==> src/rtl/ibex_pkg.sv <==
// ibex_pkg: shared types for the multdiv issue front-end.
//   md_op_e          - multdiv operator encoding
//   md_issue_state_e - issue front-end FSM states
//   md_req_t         - one latched request (also the result-cache tag)
package ibex_pkg;

   typedef enum logic [1:0] {
      MD_OP_MULL = 2'd0,
      MD_OP_MULH = 2'd1,
      MD_OP_DIV  = 2'd2,
      MD_OP_REM  = 2'd3
   } md_op_e;

   typedef enum logic [1:0] {
      MD_IDLE  = 2'd0,
      MD_ISSUE = 2'd1,
      MD_RESP  = 2'd2
   } md_issue_state_e;

   typedef struct packed {
      md_op_e      op;
      logic [1:0]  signed_mode;
      logic [31:0] op_a;
      logic [31:0] op_b;
   } md_req_t;

endpackage

==> src/rtl/ibex_multdiv_result_cache.sv <==
// ibex_multdiv_result_cache: one-entry tag/data store with combinational hit.
//   clk_i, rst_ni  - clock, asynchronous active-low reset
//   wr_en          - write wr_tag/wr_data and mark the entry valid
//   wr_tag/wr_data - request fields and the multdiv result to remember
//   lookup         - incoming request fields to compare against the tag
//   hit, data      - entry valid and tag equal; cached result
module ibex_multdiv_result_cache
   import ibex_pkg::*;
#(
   parameter bit CACHE_EN = 1'b1
) (
   input  logic        clk_i,
   input  logic        rst_ni,
   input  logic        wr_en,
   input  md_req_t     wr_tag,
   input  logic [31:0] wr_data,
   input  md_req_t     lookup,
   output logic        hit,
   output logic [31:0] data
);

   md_req_t     tag_q;
   logic [31:0] data_q;
   logic        valid_q;

   always_ff @(posedge clk_i or negedge rst_ni) begin
      if (!rst_ni) begin
         tag_q   <= '0;
         data_q  <= '0;
         valid_q <= 1'b0;
      end else if (wr_en) begin
         tag_q   <= wr_tag;
         data_q  <= wr_data;
         valid_q <= 1'b1;
      end
   end

   assign hit  = CACHE_EN && valid_q && (tag_q == lookup);
   assign data = data_q;

endmodule

==> src/rtl/ibex_multdiv_issue.sv <==
// ibex_multdiv_issue: request front-end for ibex_multdiv_slow with a one-entry result cache.
//   clk_i, rst_ni, flush_i       - clock, async active-low reset, abort in-flight work
//   req_*                        - valid/ready request: operator, signed mode, operands
//   mult_en_o, div_en_o          - enables held to the multdiv unit until md_valid_i
//   operator_o .. op_b_o         - latched request fields, change only on accept
//   md_valid_i, md_result_i      - multdiv completion and result
//   rsp_*                        - valid/ready response: result, cache-hit flag, latency
module ibex_multdiv_issue
   import ibex_pkg::*;
#(
   parameter bit          CACHE_EN = 1'b1,
   parameter int unsigned LAT_W    = 6
) (
   input  logic             clk_i,
   input  logic             rst_ni,
   input  logic             flush_i,
   input  logic             req_valid_i,
   output logic             req_ready_o,
   input  logic [1:0]       req_operator_i,
   input  logic [1:0]       req_signed_mode_i,
   input  logic [31:0]      req_op_a_i,
   input  logic [31:0]      req_op_b_i,
   output logic             mult_en_o,
   output logic             div_en_o,
   output logic [1:0]       operator_o,
   output logic [1:0]       signed_mode_o,
   output logic [31:0]      op_a_o,
   output logic [31:0]      op_b_o,
   input  logic             md_valid_i,
   input  logic [31:0]      md_result_i,
   output logic             rsp_valid_o,
   input  logic             rsp_ready_i,
   output logic [31:0]      rsp_result_o,
   output logic             rsp_cache_hit_o,
   output logic [LAT_W-1:0] rsp_lat_o
);

   md_issue_state_e  state_q, state_d;
   md_req_t          req_in, req_q;
   logic             accept, md_done, cache_hit;
   logic [31:0]      cache_data, result_q;
   logic             hit_q;
   logic [LAT_W-1:0] lat_q;

   assign req_in = '{op: md_op_e'(req_operator_i), signed_mode: req_signed_mode_i,
                     op_a: req_op_a_i, op_b: req_op_b_i};

   assign req_ready_o = (state_q == MD_IDLE);
   // flush suppresses the accept so nothing is latched and no cache lookup commits
   assign accept      = req_valid_i && req_ready_o && !flush_i;
   // a flushed completion must never reach the result register or the cache
   assign md_done     = (state_q == MD_ISSUE) && md_valid_i && !flush_i;

   ibex_multdiv_result_cache #(
      .CACHE_EN(CACHE_EN)
   ) u_cache (
      .clk_i  (clk_i),
      .rst_ni (rst_ni),
      .wr_en  (md_done),
      .wr_tag (req_q),
      .wr_data(md_result_i),
      .lookup (req_in),
      .hit    (cache_hit),
      .data   (cache_data)
   );

   always_ff @(posedge clk_i or negedge rst_ni) begin
      if (!rst_ni) state_q <= MD_IDLE;
      else         state_q <= state_d;
   end

   always_comb begin
      state_d = state_q;
      case (state_q)
         MD_IDLE:  if (accept)      state_d = cache_hit ? MD_RESP : MD_ISSUE;
         MD_ISSUE: if (md_valid_i)  state_d = MD_RESP;
         MD_RESP:  if (rsp_ready_i) state_d = MD_IDLE;
         default:                   state_d = MD_IDLE;
      endcase
      if (flush_i) state_d = MD_IDLE;
   end

   always_ff @(posedge clk_i or negedge rst_ni) begin
      if (!rst_ni) begin
         req_q    <= '0;
         result_q <= '0;
         hit_q    <= 1'b0;
         lat_q    <= '0;
      end else begin
         if (accept) begin
            req_q <= req_in;
            hit_q <= cache_hit;
            lat_q <= '0;
            if (cache_hit) result_q <= cache_data;
         end
         // the completion cycle itself is counted, so lat equals the number of enable cycles
         if (state_q == MD_ISSUE && !flush_i) lat_q <= &lat_q ? lat_q : lat_q + 1'b1;
         if (md_done) result_q <= md_result_i;
      end
   end

   assign mult_en_o       = (state_q == MD_ISSUE) && !req_q.op[1];
   assign div_en_o        = (state_q == MD_ISSUE) &&  req_q.op[1];
   assign operator_o      = req_q.op;
   assign signed_mode_o   = req_q.signed_mode;
   assign op_a_o          = req_q.op_a;
   assign op_b_o          = req_q.op_b;
   assign rsp_valid_o     = (state_q == MD_RESP);
   assign rsp_result_o    = result_q;
   assign rsp_cache_hit_o = hit_q;
   assign rsp_lat_o       = lat_q;

endmodule

==> config.mk <==
export PLATFORM = asap7
export DESIGN_NAME = ibex_multdiv_issue
export DESIGN_NICKNAME = d
export VERILOG_FILES = /design/src/rtl/ibex_pkg.sv /design/src/rtl/ibex_multdiv_result_cache.sv /design/src/rtl/ibex_multdiv_issue.sv
export SDC_FILE = /design/constraint.sdc
export NUM_CORES = 1
export LEC_CHECK = 0
export ABC_AREA = 1
export ABC_CLOCK_PERIOD_IN_PS = 400
export BUFFER_PORTS_ARGS = -buffer_cell BUFx2_ASAP7_75t_R
export CORE_ASPECT_RATIO = 0.75
export CORE_UTILIZATION = 53
export CORNER = WC
export CTS_BUF_LIST = BUFx2_ASAP7_75t_R
export DETAILED_ROUTE_END_ITERATION = 10
export MAX_ROUTING_LAYER = M5
export PLACE_DENSITY = 0.8
export RECOVER_POWER = 50
export SYNTH_ARGS = -nofsm -noshare
export SYNTH_HDL_FRONTEND = slang
export SYNTH_SLANG_ARGS = --single-unit
==> constraint.sdc <==
# times in ps, capacitances in fF
create_clock -name clk_i -period 400 [get_ports clk_i]
set_input_delay 40 -clock clk_i [delete_from_list [all_inputs] [get_ports clk_i]]
set_output_delay 40 -clock clk_i [all_outputs]
set_load 1 [all_outputs]
* Word-level counts from Yosys, hierarchy flattened
Cells that the tools add are included.
** Cells by class
- Add/subtract/negate cells :: 1
- Eq/ne operators :: 7
- Muxes and demuxes :: 12
- Reduce and logical (&&, ||, !) cells :: 18
** Operators with widths (count)
- 32-bit two-way mux :: 3
- 68-bit equality test :: 1
- 6-bit two-way mux :: 3
- 2-bit two-way mux :: 5
- 1-bit logical AND :: 8
- 6-bit by 1-bit adder with 6-bit output, second input constant :: 1
- 3-bit by 2-bit != test with 1-bit output, second input constant :: 2
- 2-bit case mux with 3 select lines :: 1
- 6-bit AND reduction :: 1
- 2-bit nonzero test :: 3
- 2-bit AND reduction :: 2
- 3-bit != test, second input constant :: 1
- 3-bit AND reduction :: 1
- 2-bit by 1-bit equality test with 1-bit output, second input constant :: 1
- 2-bit equality test, second input constant :: 1
- 1-bit zero test :: 2
- 2-bit zero test :: 1
- 2-bit != test, second input constant :: 1
** Storage, ports and cells
- Flip-flop bits (word level) :: 210
- Logic and storage cells :: 52

* Logic depth before layout (Yosys ltp)
Gate-level depths: netlist (run 1).
- Word-level depth :: 6
- Gate-level depth with buffers :: 13
- Depth with buffers taken out :: 11

* Modules after synthesis
Synthesis (run 1) repeated with hierarchy kept, for this count alone.
** Unflattened totals
- Cells, all modules :: 1139
- Area total of the unflattened synthesis :: 161.823 um2
** Modules (own cells, without submodules)
- ibex_multdiv_issue :: times used 1, cells an instance 604, area each 83.266 um2, sequential area each 41.320 um2
- ibex_multdiv_result_cache :: times used 1, cells an instance 535, area each 78.557 um2, sequential area each 38.287 um2

* Least setup slack after synthesis (run 1)
No wires, ideal clock.
- Kind :: reg-to-reg
- Start :: register u_cache.tag_q[7] in the netlist's numbering
- End :: register result_q[22] (netlist: rsp_result_o[22])
- Library setup time :: 35.7 ps
- Data arrival time :: 419.5 ps
- Data required time :: 364.3 ps
- Slack :: -55.2 ps
- Stages on the path, launching flop included :: 13
- Path through :: DFFASRHQNx1 -> NOR2x2 -> NOR2x2 -> NAND2x2 -> INVx1 -> NAND2x1 -> NOR2x1 -> NAND2x1 -> NOR3x1 -> AOI21x1 -> BUFx6f -> OAI21x1 -> NAND2x2
** On the way
- Longest elaborated chain between the ends :: 4
** RTL lines
- start, declared :: line ibex_multdiv_result_cache.sv:22 : md_req_t tag_q;
- start signal, assigned :: line ibex_multdiv_result_cache.sv:32 : tag_q <= wr_tag;
- 68-bit equality test :: line ibex_multdiv_result_cache.sv:38 : assign hit = CACHE_EN && valid_q && (tag_q == lookup);
- 1-bit logical AND :: line ibex_multdiv_result_cache.sv:38
- 2-bit nonzero test (no line)
- 2-bit AND reduction (no line)
- end signal, assigned :: line ibex_multdiv_issue.sv:94 : if (cache_hit) result_q <= cache_data;
- end signal, assigned :: line ibex_multdiv_issue.sv:98 : if (md_done) result_q <= md_result_i;
- end, declared :: line ibex_multdiv_issue.sv:41 : logic [31:0] cache_data, result_q;
Every way passes these cells.
A chain may end at the register's enable or synchronous reset.

* Final worst setup path (run 1)
- Start :: register u_cache.tag_q[48] in the netlist's numbering
- End :: register result_q[4] (netlist: rsp_result_o[4])
The elaborated chain is that of the path after synthesis.

==> flow_metrics.env, run 1 <==
export IMPL_tritoncts="done"
export IMPL_report_final_hold_viol_count=0
export IMPL_vdd_ir_drop_max_v=0.005390
export IMPL_final_nets=2296
export IMPL_timing_critical_path_arrival_ps=622
export IMPL_routability_congestion_estimate=0.6340
export IMPL_cts_sinks=210
export IMPL_ios=217
export IMPL_dieHeight_um=17.81
export IMPL_synth_largest_area_cell="DFFASRHQNx1_ASAP7_75t_R"
export IMPL_ys_seq_area_share_pct=45.05
export IMPL_gr_usage_all_layers_pct=19.17
export IMPL_postLayoutCellArea_um2=266.7
export IMPL_core_area_um2=329.0
export IMPL_timing_final_setup_violations=204
export IMPL_synth_ff_latch_count=210
export IMPL_die_area_um2=411.2
export IMPL_grt_overflow_total=0
export IMPL_p_per_area_nw_per_um2=11510
export IMPL_chipWidth_um=23.08
export IMPL_first_global_vias=14130
export IMPL_maxSlewViolCount=51
export IMPL_ys_async_sr_fraction_pct=100.0
export IMPL_timing_hold_worst_class="input port to flip-flop"
export IMPL_outcome="complete, but fails checks"
export IMPL_routedWlPerCell_um=2.285
export IMPL_postSynthCellCount=1217
export IMPL_dr_total_vias=15380
export IMPL_fp_row_count=58
export IMPL_startpoint_type="flip-flop"
export IMPL_max_cap_violations=0
export IMPL_start_util_pct=53.72
export IMPL_slew_headroom_pct=-20.59
export IMPL_period_needed_ps=515.5
export IMPL_placed_cell_area_um2=213.7
export IMPL_pin_count_of_the_biggest_net_entering_global_routing=51
export IMPL_route_antenna_remaining_nets=0
export IMPL_clk_root_buffer_cell="BUFx2_ASAP7_75t_R"
export IMPL_netlist_top_cells_area="DFFASRHQNx1_ASAP7_75t_R (45%), NAND2x1_ASAP7_75t_R (11%), OA21x2_ASAP7_75t_R (7.7%)"
export IMPL_failing_checks="max-slew violations, negative setup slack"
export IMPL_drtPass1Iterations=4
export IMPL_finalPower_uw=3070
export IMPL_power_static_leakage_uw=2.886
export IMPL_timing_critical_path_fanout_max=17
export IMPL_synth_most_common_cell="NAND2x1_ASAP7_75t_R"
export IMPL_synth_area_um2=176.7
export IMPL_wl_um=5307
export IMPL_syn_mean_instance_area_um2=0.1452
export IMPL_insertion_delay_ps=149
export IMPL_dominantRegCellSynth="DFFASRHQNx1_ASAP7_75t_R"
export IMPL_clock_skew_final_ps=21.70
export IMPL_fin_worst_setup_slack_ps=-115.5
export IMPL_area_growth_synth_to_final_pct=50.93
export IMPL_h_tree_lvls=2
export IMPL_timing_setup_tns_ps=-9468
export IMPL_cts_buffers_inserted=37
export IMPL_hpwl_um=3046
export IMPL_synth_largest_type_area_fraction_pct=45.05
export IMPL_critical_path_class="flip-flop to flip-flop"
export IMPL_tightest_slew_ps=385.9
export IMPL_timing_critical_path_to_type="flip-flop"
export IMPL_share_of_post_route_cells_with_drive_strength_above_1_pct=57.32
export IMPL_ys_top_cells_by_count="NAND2x1_ASAP7_75t_R (214), DFFASRHQNx1_ASAP7_75t_R (210), INVx1_ASAP7_75t_R (160)"
export IMPL_distinct_cell_type_count_of_the_synthesized_netlist=38
export IMPL_clkTransAtPathRegs_ps=44
export IMPL_global_route_wire_length_before_repair_um=7672
export IMPL_drcViolationCount=0
export IMPL_port_buffers=216
export IMPL_detail_route_vias_per_cell=6.621
export IMPL_worstPathRequired_ps=507
export IMPL_hold_slack_ps=14.38
export IMPL_ctsLongestPathBuffers=3
export IMPL_fmaxAchievable_mhz=1940
export IMPL_yosysWarningCount=1
export IMPL_antenna_cells_inserted=0
export IMPL_setup_repair_after_global_routing_missed_its_margin="yes"
export IMPL_final_period_utilization_pct=128.9
export IMPL_drt_first_iter_violations=266
==> cell type report <==
type	count	area, µm²
clock buffers	53	3.864
multi-input cells	748	89.11
fillers	1177	62.24
repair buffers	815	73.72
tie cells	210	9.185
well taps	116	3.383
inverters	168	7.669
clock inverters	3	0.1750
flip-flops and latches	210	79.61
==> cell families (layout without fill, tap and decap cells) <==
family          Yosys count  count (layout)  synth area share (%)
compound gates          260             260                 15.80
xor+xnor                 13              13                 1.180
flops                   210             210                 45.05
simple gates            475             475                 29.02
buf+inv                 258            1039                 8.927
other cells               1             210               0.02475
==> worst max-delay path, stage by stage (launching register included) <==
cell	delay, ps
DFFASRHQNx1_ASAP7_75t_R	127
BUFx2_ASAP7_75t_R	49
OAI22x1_ASAP7_75t_R	21
NOR2x1_ASAP7_75t_R	29
NAND2x1_ASAP7_75t_R	25
NOR2x1_ASAP7_75t_R	24
NAND2x1_ASAP7_75t_R	25
NOR3x1_ASAP7_75t_R	29
AOI21x1_ASAP7_75t_R	34
BUFx6f_ASAP7_75t_R	50
OAI21x1_ASAP7_75t_R	31
NAND2x2_ASAP7_75t_R	24
==> timing repair <==
item | 4_1_cts | 5_1_grt
setup endpoints to repair | 213 | 227
pin swaps | 19 | 11
hold buffers | 276 | 58
endpoints found under the hold margin | 329 | 77
cloned | 30 | 2
setup buffers | 44 | 24
==> flip-flops by register name, summed over array words and instances (netlist names) <==
name             flops
u_cache.tag_q       68
op_a_o              32
op_b_o              32
rsp_result_o        32
u_cache.data        32
rsp_lat_o            6
operator_o           2
signed_mode_o        2
state_q              2
rsp_cache_hit_o      1
u_cache.valid_q      1
==> cell usage in the layout (no fill, tap or decap), types with 10 or more instances in the layout <==
master / Yosys / routed
INVx1_ASAP7_75t_R: 160 / 152
NAND3x2_ASAP7_75t_R: 29 / 29
BUFx3_ASAP7_75t_R: 12 / 36
NOR2x1_ASAP7_75t_R: 140 / 114
NAND2x1_ASAP7_75t_R: 214 / 106
XOR2x2_ASAP7_75t_R: 12 / 12
DFFASRHQNx1_ASAP7_75t_R: 210 / 210
BUFx12f_ASAP7_75t_R: 3 / 58
NAND2x2_ASAP7_75t_R: 36 / 144
OA21x2_ASAP7_75t_R: 134 / 134
AOI22x1_ASAP7_75t_R: 12 / 12
BUFx2_ASAP7_75t_R: 60 / 735
TIEHIx1_ASAP7_75t_R: 1 / 210
NOR2x2_ASAP7_75t_R: 8 / 34
AND2x2_ASAP7_75t_R: 16 / 16
OAI22x1_ASAP7_75t_R: 10 / 10
AO21x1_ASAP7_75t_R: 42 / 42
OAI21x1_ASAP7_75t_R: 53 / 53
INVx2_ASAP7_75t_R: 6 / 15
BUFx6f_ASAP7_75t_R: 10 / 37
==> routing by layer <==
layer	wire length, µm	track usage, %	share of wire, %	vias to the layer above
M1	-	-	-	5464
M2	1649	34.39	31	8199
M3	2657	30.03	50	1497
M4	812	4.333	15	220
M5	188	3.331	3.5	0
M6	0	-	0	0
M7	0	-	0	-
==> metrics by stage <==
stage | cells | setup slack, ps | utilization (%)
final | 2323 | -115.5 | 81.08
after global routing | 2323 | -120.7 | 81.08
after CTS | 2258 | -94.87 | 78.96
after detailed placement | 1855 | -94.14 | 64.97
after global placement | 1855 | -89.80 | 64.97
after floorplan | 1426 | -52.28 | -
==> where the power goes <==
group	switching, µW	internal, µW
Combinational	837	897
Sequential	204	850
Clock	176	103
==> worst paths after layout <==
| check | endpoint | slack, ps | from | cells after the start |
|---|---|---|---|---|
| hold reg to reg | rsp_lat_o[5] | 82 | rsp_lat_o[5] | 1 |
| setup reg to reg | rsp_result_o[4] | -116 | u_cache.tag_q[48] | 11 |
| max in group asynchronous | op_a_o[13] | 174 | rst_ni | 6 |
| hold / removal | op_a_o[20] | 14 | req_op_a_i[20] | 6 |
| min in group asynchronous | op_b_o[28] | 56 | rst_ni | 6 |
| setup / recovery | rsp_result_o[4] | -116 | u_cache.tag_q[48] | 11 |
Note: power is estimated with default switching activity, not from simulation.
==> run 2, diff against run 1 <==
--- a/config.mk
+++ b/config.mk
@@ -8,7 +8,6 @@
 export ABC_AREA = 1
 export ABC_CLOCK_PERIOD_IN_PS = 400
 export BUFFER_PORTS_ARGS = -buffer_cell BUFx2_ASAP7_75t_R
-export CORE_ASPECT_RATIO = 0.75
 export CORE_UTILIZATION = 53
 export CORNER = WC
 export CTS_BUF_LIST = BUFx2_ASAP7_75t_R
@@ -18,4 +17,6 @@
 export RECOVER_POWER = 50
 export SYNTH_ARGS = -nofsm -noshare
 export SYNTH_HDL_FRONTEND = slang
+export SYNTH_HIERARCHICAL = 1
+export SYNTH_MINIMUM_KEEP_SIZE = 0
 export SYNTH_SLANG_ARGS = --single-unit
==> flow_metrics.env, run 2 <==
export IMPL_outcome="complete, but fails checks"
export IMPL_failing_checks="max-slew violations, negative setup slack"
export IMPL_tightest_slew_ps=359.1
export IMPL_number_of_flip_flops_under_the_largest_register_name=68
export IMPL_period_needed_ps=522.2
export IMPL_rr_startpoint="u_cache/tag_q[6]"
export IMPL_fp_row_count=64
export IMPL_h_tree_lvls=2
export IMPL_setup_repair_after_global_routing_missed_its_margin="yes"
export IMPL_synth_largest_area_cell="DFFASRHQNx1_ASAP7_75t_R"
export IMPL_tritoncts="done"
export IMPL_timing_setup_tns_ps=-4188
export IMPL_start_util_pct=53.69
export IMPL_synth_adder_area_share_pct=0
export IMPL_port_buffers=216
export IMPL_regToRegSetupSlack_ps=-122
export IMPL_ios=217
export IMPL_timing_final_setup_violations=88
export IMPL_timing_critical_path_arrival_ps=626
export IMPL_layout_area_seq_um2=79.61
export IMPL_gr_usage_all_layers_pct=17.94
export IMPL_clk_root_buffer_cell="BUFx2_ASAP7_75t_R"
export IMPL_crit_path_cell_trace="BUFx2 > OAI22x1 > NOR2x1 > NAND2x1 > NOR2x1 > NAND3x1 > NOR3x2 > INVx2 > OAI21x1 > BUFx6f > BUFx6f > OR2x2 > NAND2x1"
export IMPL_share_seq_of_total_power_pct=38.9
export IMPL_detail_route_vias_per_cell=6.384
export IMPL_hpwl_um=2681
export IMPL_cts_buffers_inserted=39
export IMPL_drtPass1Iterations=4
export IMPL_layout_commonest_cell="BUFx2_ASAP7_75t_R"
export IMPL_multi_input_area_um2=70.80
export IMPL_holdPathEnd="op_b_o[29]"
export IMPL_clock_skew_final_ps=18.28
export IMPL_distinct_cell_type_count_of_the_synthesized_netlist=30
export IMPL_dominantRegCellSynth="DFFASRHQNx1_ASAP7_75t_R"
export IMPL_routedWlPerCell_um=2.018
export IMPL_netlist_top_cells_area="DFFASRHQNx1_ASAP7_75t_R (49%), NOR2x1_ASAP7_75t_R (9.4%), AO21x1_ASAP7_75t_R (9.2%)"
export IMPL_max_cap_violations=0
export IMPL_hold_slack_ps=11.35
export IMPL_area_growth_synth_to_final_pct=40.99
export IMPL_synth_largest_type_area_fraction_pct=49.19
export IMPL_critical_path_slowest_cell="DFFASRHQNx1_ASAP7_75t_R"
export IMPL_synth_ff_latch_count=210
export IMPL_vdd_ir_drop_max_v=0.003159
export IMPL_cpPeakStageDelay_ps=99
export IMPL_power_share_combinational_pct=48.7
export IMPL_dieHeight_um=19.47
export IMPL_first_global_vias=13280
export IMPL_share_of_post_route_cells_with_drive_strength_above_1_pct=47.03
export IMPL_worstPathRequired_ps=504
export IMPL_hold_path_startpoint="req_op_b_i[29]"
export IMPL_p_per_area_nw_per_um2=10020
export IMPL_regMostFlops="u_cache/tag_q"
export IMPL_drcViolationCount=0
export IMPL_num_fill_cells=1240
export IMPL_final_nets=2123
export IMPL_route_antenna_remaining_nets=0
export IMPL_grt_overflow_total=0
export IMPL_report_final_hold_viol_count=0
export IMPL_core_area_um2=301.4
export IMPL_mostFrequentLayoutCells="BUFx2_ASAP7_75t_R (678), DFFASRHQNx1_ASAP7_75t_R (210), TIEHIx1_ASAP7_75t_R (210), NOR2x1_ASAP7_75t_R (172), AO21x1_ASAP7_75t_R (170)"
export IMPL_synth_area_um2=161.8
export IMPL_drt_first_iter_violations=310
export IMPL_pin_count_of_the_biggest_net_entering_global_routing=52
export IMPL_ctsLongestPathBuffers=3
export IMPL_maxSlewViolCount=52
export IMPL_path_delay_family="simple AND/OR/NAND/NOR gates"
export IMPL_fin_worst_setup_slack_ps=-122.2
export IMPL_dr_total_vias=13820
export IMPL_clock_power_share_pct=12.4
export IMPL_timing_rr_end="rsp_result_o[1]"
export IMPL_p_int_uw=1471
export IMPL_post_place_ws_ps=-123.6
export IMPL_timing_critical_path_to_type="flip-flop"
export IMPL_postSynthCellCount=1139
export IMPL_antenna_cells_inserted=0
export IMPL_global_route_wire_length_before_repair_um=6794
export IMPL_slew_headroom_pct=-12.21
export IMPL_power_switching_uw=812.2
export IMPL_rr_worst_depth=13
export IMPL_final_period_utilization_pct=130.6
export IMPL_chipWidth_um=19.47
export IMPL_synth_most_common_cell="DFFASRHQNx1_ASAP7_75t_R"
export IMPL_path_buf_inv=4
export IMPL_routability_congestion_estimate=0.6168
export IMPL_synth_comb_area_leader="simple AND/OR/NAND/NOR gates"
export IMPL_yosys_area_share_xor_xnor_pct=2.279
export IMPL_cts_sinks=210
export IMPL_ys_top_cells_by_count="DFFASRHQNx1_ASAP7_75t_R (210), NOR2x1_ASAP7_75t_R (174), AO21x1_ASAP7_75t_R (170)"
export IMPL_insertion_delay_ps=141
export IMPL_startpoint_type="flip-flop"
export IMPL_wl_um=4368
export IMPL_ys_seq_area_share_pct=49.19
export IMPL_clkTransAtPathRegs_ps=42
export IMPL_timing_critical_path_fanout_max=12
export IMPL_fmaxAchievable_mhz=1915
export IMPL_worstHoldPathCells=5
export IMPL_finalPower_uw=2285
export IMPL_synth_simple_gate_area_share_pct=27.11
export IMPL_sw_frac_of_total_pct=35.54
export IMPL_yosysWarningCount=33
export IMPL_power_static_leakage_uw=2.273
export IMPL_ys_async_sr_fraction_pct=100.0
export IMPL_die_area_um2=379.2
export IMPL_synth_compound_area_share_pct=14.28
export IMPL_syn_mean_instance_area_um2=0.1421
export IMPL_critical_path_class="flip-flop to flip-flop"
export IMPL_timing_hold_worst_class="input port to flip-flop"
## run 2: power groups by stage
stage	Clock (µW)	Combinational, µW	Sequential, µW
CTS	281	1090	884
finish	282	1110	890
global placement	0	996	894
detailed placement	0	1010	899
global route	301	1160	900
floorplan	0	714	898
## run 2: how the worst max path moves through the flow
stage | end | slack, ps | startpoint | cells after the start
finish | rsp_result_o[1] | -122 | u_cache/tag_q[6] | 13
floorplan | rsp_result_o[10] | -79 | u_cache/tag_q[16] | 14
global route | rsp_result_o[1] | -136 | u_cache/tag_q[30] | 14
global placement | rsp_result_o[14] | -120 | u_cache/tag_q[64] | 14
detailed placement | rsp_result_o[14] | -124 | u_cache/tag_q[64] | 14
CTS | rsp_result_o[12] | -120 | u_cache/tag_q[3] | 13
## run 2: cell type report
class | count | share of cell area [%]
tie | 210 | 4.026
clock inverter | 8 | 0.2045
timing repair buffer | 687 | 23.56
multi-input combinational | 720 | 31.03
clock buffer | 53 | 1.694
sequential | 210 | 34.89
inverter | 149 | 2.952
tap | 128 | 1.636
## run 2: cells by family after synthesis
logic type,count (synthesis)
other,2
buffers and inverters,207
and+or+nand+nor,461
AOI/OAI and AO/OA,236
DFF,210
xor gates and xnor gates,23
## run 2: per-stage QoR
step | util [%] | instances | area [µm²]
5_1_grt | 75.70 | 2165 | 228.1
6_report | 75.70 | 2165 | 228.1
3_5_place_dp | 65.13 | 1753 | 196.3
4_1_cts | 75.05 | 2141 | 226.2
3_3_place_gp | 65.13 | 1753 | 196.3
2_1_floorplan | - | 1347 | 172.9
## run 2: worst min-delay path: stages
cell and delay, ps:
BUFx2_ASAP7_75t_R 23, BUFx2_ASAP7_75t_R 26, BUFx2_ASAP7_75t_R 30, BUFx2_ASAP7_75t_R 29, AO21x1_ASAP7_75t_R 30
## run 2: per-layer routing
| metal | share of wire, % | wire [µm] | GRT usage, % | up-vias |
|---|---|---|---|---|
| M3 | 53 | 2332 | 30.66 | 1191 |
| M4 | 12 | 526 | 3.778 | 186 |
| M6 | 0 | 0 | - | 0 |
| M2 | 31 | 1339 | 29.07 | 7335 |
| M5 | 3.8 | 168 | 3.327 | 0 |
| M7 | 0 | 0 | - | - |
| M1 | - | - | - | 5110 |
## run 2: timing repair
action,in CTS,in global routing
hold endpoints to repair,274,23
hold buffers,304,22
endpoints found under the setup margin,81,141
setup buffers,20,3
pin swaps,24,4
gates cloned,4,1
==> run 3, diff against run 2 <==
--- a/config.mk
+++ b/config.mk
@@ -6,14 +6,14 @@
 export NUM_CORES = 1
 export LEC_CHECK = 0
 export ABC_AREA = 1
-export ABC_CLOCK_PERIOD_IN_PS = 400
+export ABC_CLOCK_PERIOD_IN_PS = 610
 export BUFFER_PORTS_ARGS = -buffer_cell BUFx2_ASAP7_75t_R
 export CORE_UTILIZATION = 53
 export CORNER = WC
 export CTS_BUF_LIST = BUFx2_ASAP7_75t_R
 export DETAILED_ROUTE_END_ITERATION = 10
 export MAX_ROUTING_LAYER = M5
-export PLACE_DENSITY = 0.8
+export PLACE_DENSITY = 0.77
 export RECOVER_POWER = 50
 export SYNTH_ARGS = -nofsm -noshare
 export SYNTH_HDL_FRONTEND = slang
==> constraint.sdc (replaced) <==
# times in ps, capacitances in fF
create_clock -name clk_i -period 610 [get_ports clk_i]
set_input_delay 61 -clock clk_i [delete_from_list [all_inputs] [get_ports clk_i]]
set_output_delay 61 -clock clk_i [all_outputs]
set_load 10 [all_outputs]
==> flow_metrics.env, run 3 (synthesized netlist as in run 2, its figures left out) <==
export IMPL_outcome="complete, but fails checks"
export IMPL_failing_checks="max-slew violations"
export IMPL_finalPower_uw=1652
export IMPL_placed_cell_area_um2=187.5
export IMPL_maxSlewViolCount=135
export IMPL_fmaxAchievable_mhz=1752
export IMPL_detail_route_vias_per_cell=6.360
export IMPL_worstPathRequired_ps=710
export IMPL_postLayoutCellArea_um2=214.4
export IMPL_cts_buffers_inserted=38
export IMPL_dr_total_vias=12870
export IMPL_dieHeight_um=19.47
export IMPL_timing_setup_tns_ps=0
export IMPL_timing_final_setup_violations=0
export IMPL_h_tree_lvls=2
export IMPL_period_needed_ps=570.8
export IMPL_timing_critical_path_fanout_max=44
export IMPL_number_of_flip_flops_under_the_largest_register_name=68
export IMPL_ctsLongestPathBuffers=3
export IMPL_insertion_delay_ps=140
export IMPL_mostFrequentLayoutCells="BUFx2_ASAP7_75t_R (595), DFFASRHQNx1_ASAP7_75t_R (210), TIEHIx1_ASAP7_75t_R (210), NOR2x1_ASAP7_75t_R (174), AO21x1_ASAP7_75t_R (170)"
export IMPL_clk_root_buffer_cell="BUFx2_ASAP7_75t_R"
export IMPL_die_area_um2=379.2
export IMPL_power_static_leakage_uw=1.966
export IMPL_drcViolationCount=0
export IMPL_core_area_um2=301.4
export IMPL_regToRegSetupSlack_ps=39
export IMPL_start_util_pct=53.69
export IMPL_grt_overflow_total=0
export IMPL_antenna_cells_inserted=0
export IMPL_global_route_wire_length_before_repair_um=5921
export IMPL_post_place_ws_ps=56.03
export IMPL_setup_repair_after_global_routing_missed_its_margin="no"
export IMPL_share_of_post_route_cells_with_drive_strength_above_1_pct=42.69
export IMPL_gr_usage_all_layers_pct=15.42
export IMPL_hold_slack_ps=14.51
export IMPL_cts_sinks=210
export IMPL_cts_setup_buffers=0
export IMPL_startpoint_type="flip-flop"
export IMPL_regMostFlops="u_cache/tag_q"
export IMPL_fin_worst_setup_slack_ps=39.18
export IMPL_clock_skew_final_ps=16.58
export IMPL_timing_critical_path_to_type="flip-flop"
export IMPL_final_period_utilization_pct=93.58
export IMPL_wl_um=3844
export IMPL_max_cap_violations=0
export IMPL_drt_first_iter_violations=390
export IMPL_report_final_hold_viol_count=0
export IMPL_first_global_vias=11710
export IMPL_routedWlPerCell_um=1.900
export IMPL_final_nets=1974
export IMPL_fp_row_count=64
export IMPL_slew_headroom_pct=-73.10
export IMPL_vdd_ir_drop_max_v=0.002032
export IMPL_p_per_area_nw_per_um2=7703
export IMPL_layout_commonest_cell="BUFx2_ASAP7_75t_R"
export IMPL_drtPass1Iterations=3
export IMPL_clkTransAtPathRegs_ps=46
export IMPL_tritoncts="done"
export IMPL_hpwl_um=2431
export IMPL_pin_count_of_the_biggest_net_entering_global_routing=74
export IMPL_routability_congestion_estimate=0.6076
export IMPL_critical_path_class="flip-flop to flip-flop"
export IMPL_timing_critical_path_arrival_ps=671
export IMPL_chipWidth_um=19.47
export IMPL_tightest_slew_ps=553.9
export IMPL_route_antenna_remaining_nets=0
export IMPL_ios=217
export IMPL_timing_hold_worst_class="input port to flip-flop"
export IMPL_area_growth_synth_to_final_pct=32.50
export IMPL_port_buffers=216
## run 3: path summary, 6_finish.rpt
| kind | startpoint | endpoint | cells after the start |
|---|---|---|---|
| max in group asynchronous | rst_ni | u_cache/tag_q[34] | 5 |
| worst min-delay path | req_op_b_i[18] | op_b_o[18] | 4 |
| worst min register to register | rsp_lat_o[4] | rsp_lat_o[4] | 1 |
| min in group asynchronous | rst_ni | op_b_o[26] | 5 |
| worst max register to register | u_cache/tag_q[2] | rsp_result_o[21] | 13 |
| worst max-delay path | u_cache/tag_q[2] | rsp_result_o[21] | 13 |
## run 3: critical path, stage by stage (launching register included)
cell and delay, ps:
DFFASRHQNx1_ASAP7_75t_R 127, NOR2x2_ASAP7_75t_R 24, NOR2x1_ASAP7_75t_R 25, NAND2x1_ASAP7_75t_R 26
NOR2x1_ASAP7_75t_R 22, NAND2x1_ASAP7_75t_R 25, NOR2x1_ASAP7_75t_R 25, NAND2x2_ASAP7_75t_R 27
NOR3x2_ASAP7_75t_R 18, INVx1_ASAP7_75t_R 34, OAI21x1_ASAP7_75t_R 26, BUFx6f_ASAP7_75t_R 63
OR2x2_ASAP7_75t_R 59, NAND2x2_ASAP7_75t_R 16
## run 3: metrics by stage
step           std cells  utilization [%]
2_1_floorplan       1347                -
3_3_place_gp        1650            62.20
3_5_place_dp        1650            62.20
4_1_cts             1948            69.44
5_1_grt             2023            71.14
6_report            2023            71.14
## run 3: cell type report
| class | instances | area [µm²] |
|---|---|---|
| sequential | 210 | 79.61 |
| timing repair buffer | 539 | 39.75 |
| clock buffer | 65 | 4.739 |
| tap | 128 | 3.732 |
| tie | 210 | 9.185 |
| fill | 1447 | 86.98 |
| clock inverter | 2 | 0.1166 |
| inverter | 149 | 6.619 |
| multi-input combinational | 720 | 70.67 |
## run 3: routing by layer
metal  track usage [%]  up-vias  wire (µm)
M7                   -        -          0
M5               2.613        0        121
M6                   -        0          0
M1                   -     4821          -
M4               3.114      153        457
M2               27.71     6931       1302
M3               24.44      961       1963
## run 3: report_power, final
group | internal [µW] | leakage [µW] | switching (µW) | total, µW
logic | 354 | 1.43 | 505 | 860
clock network | 82.0 | 0.0627 | 114 | 196
registers | 491 | 0.475 | 104 | 596
total | 927 | 1.97 | 723 | 1650
## run 3: timing repair
item | 4_1_cts | 5_1_grt
hold buffers | 231 | 75
endpoints found under the hold margin | 207 | 97
endpoints found under the setup margin | 0 | 0
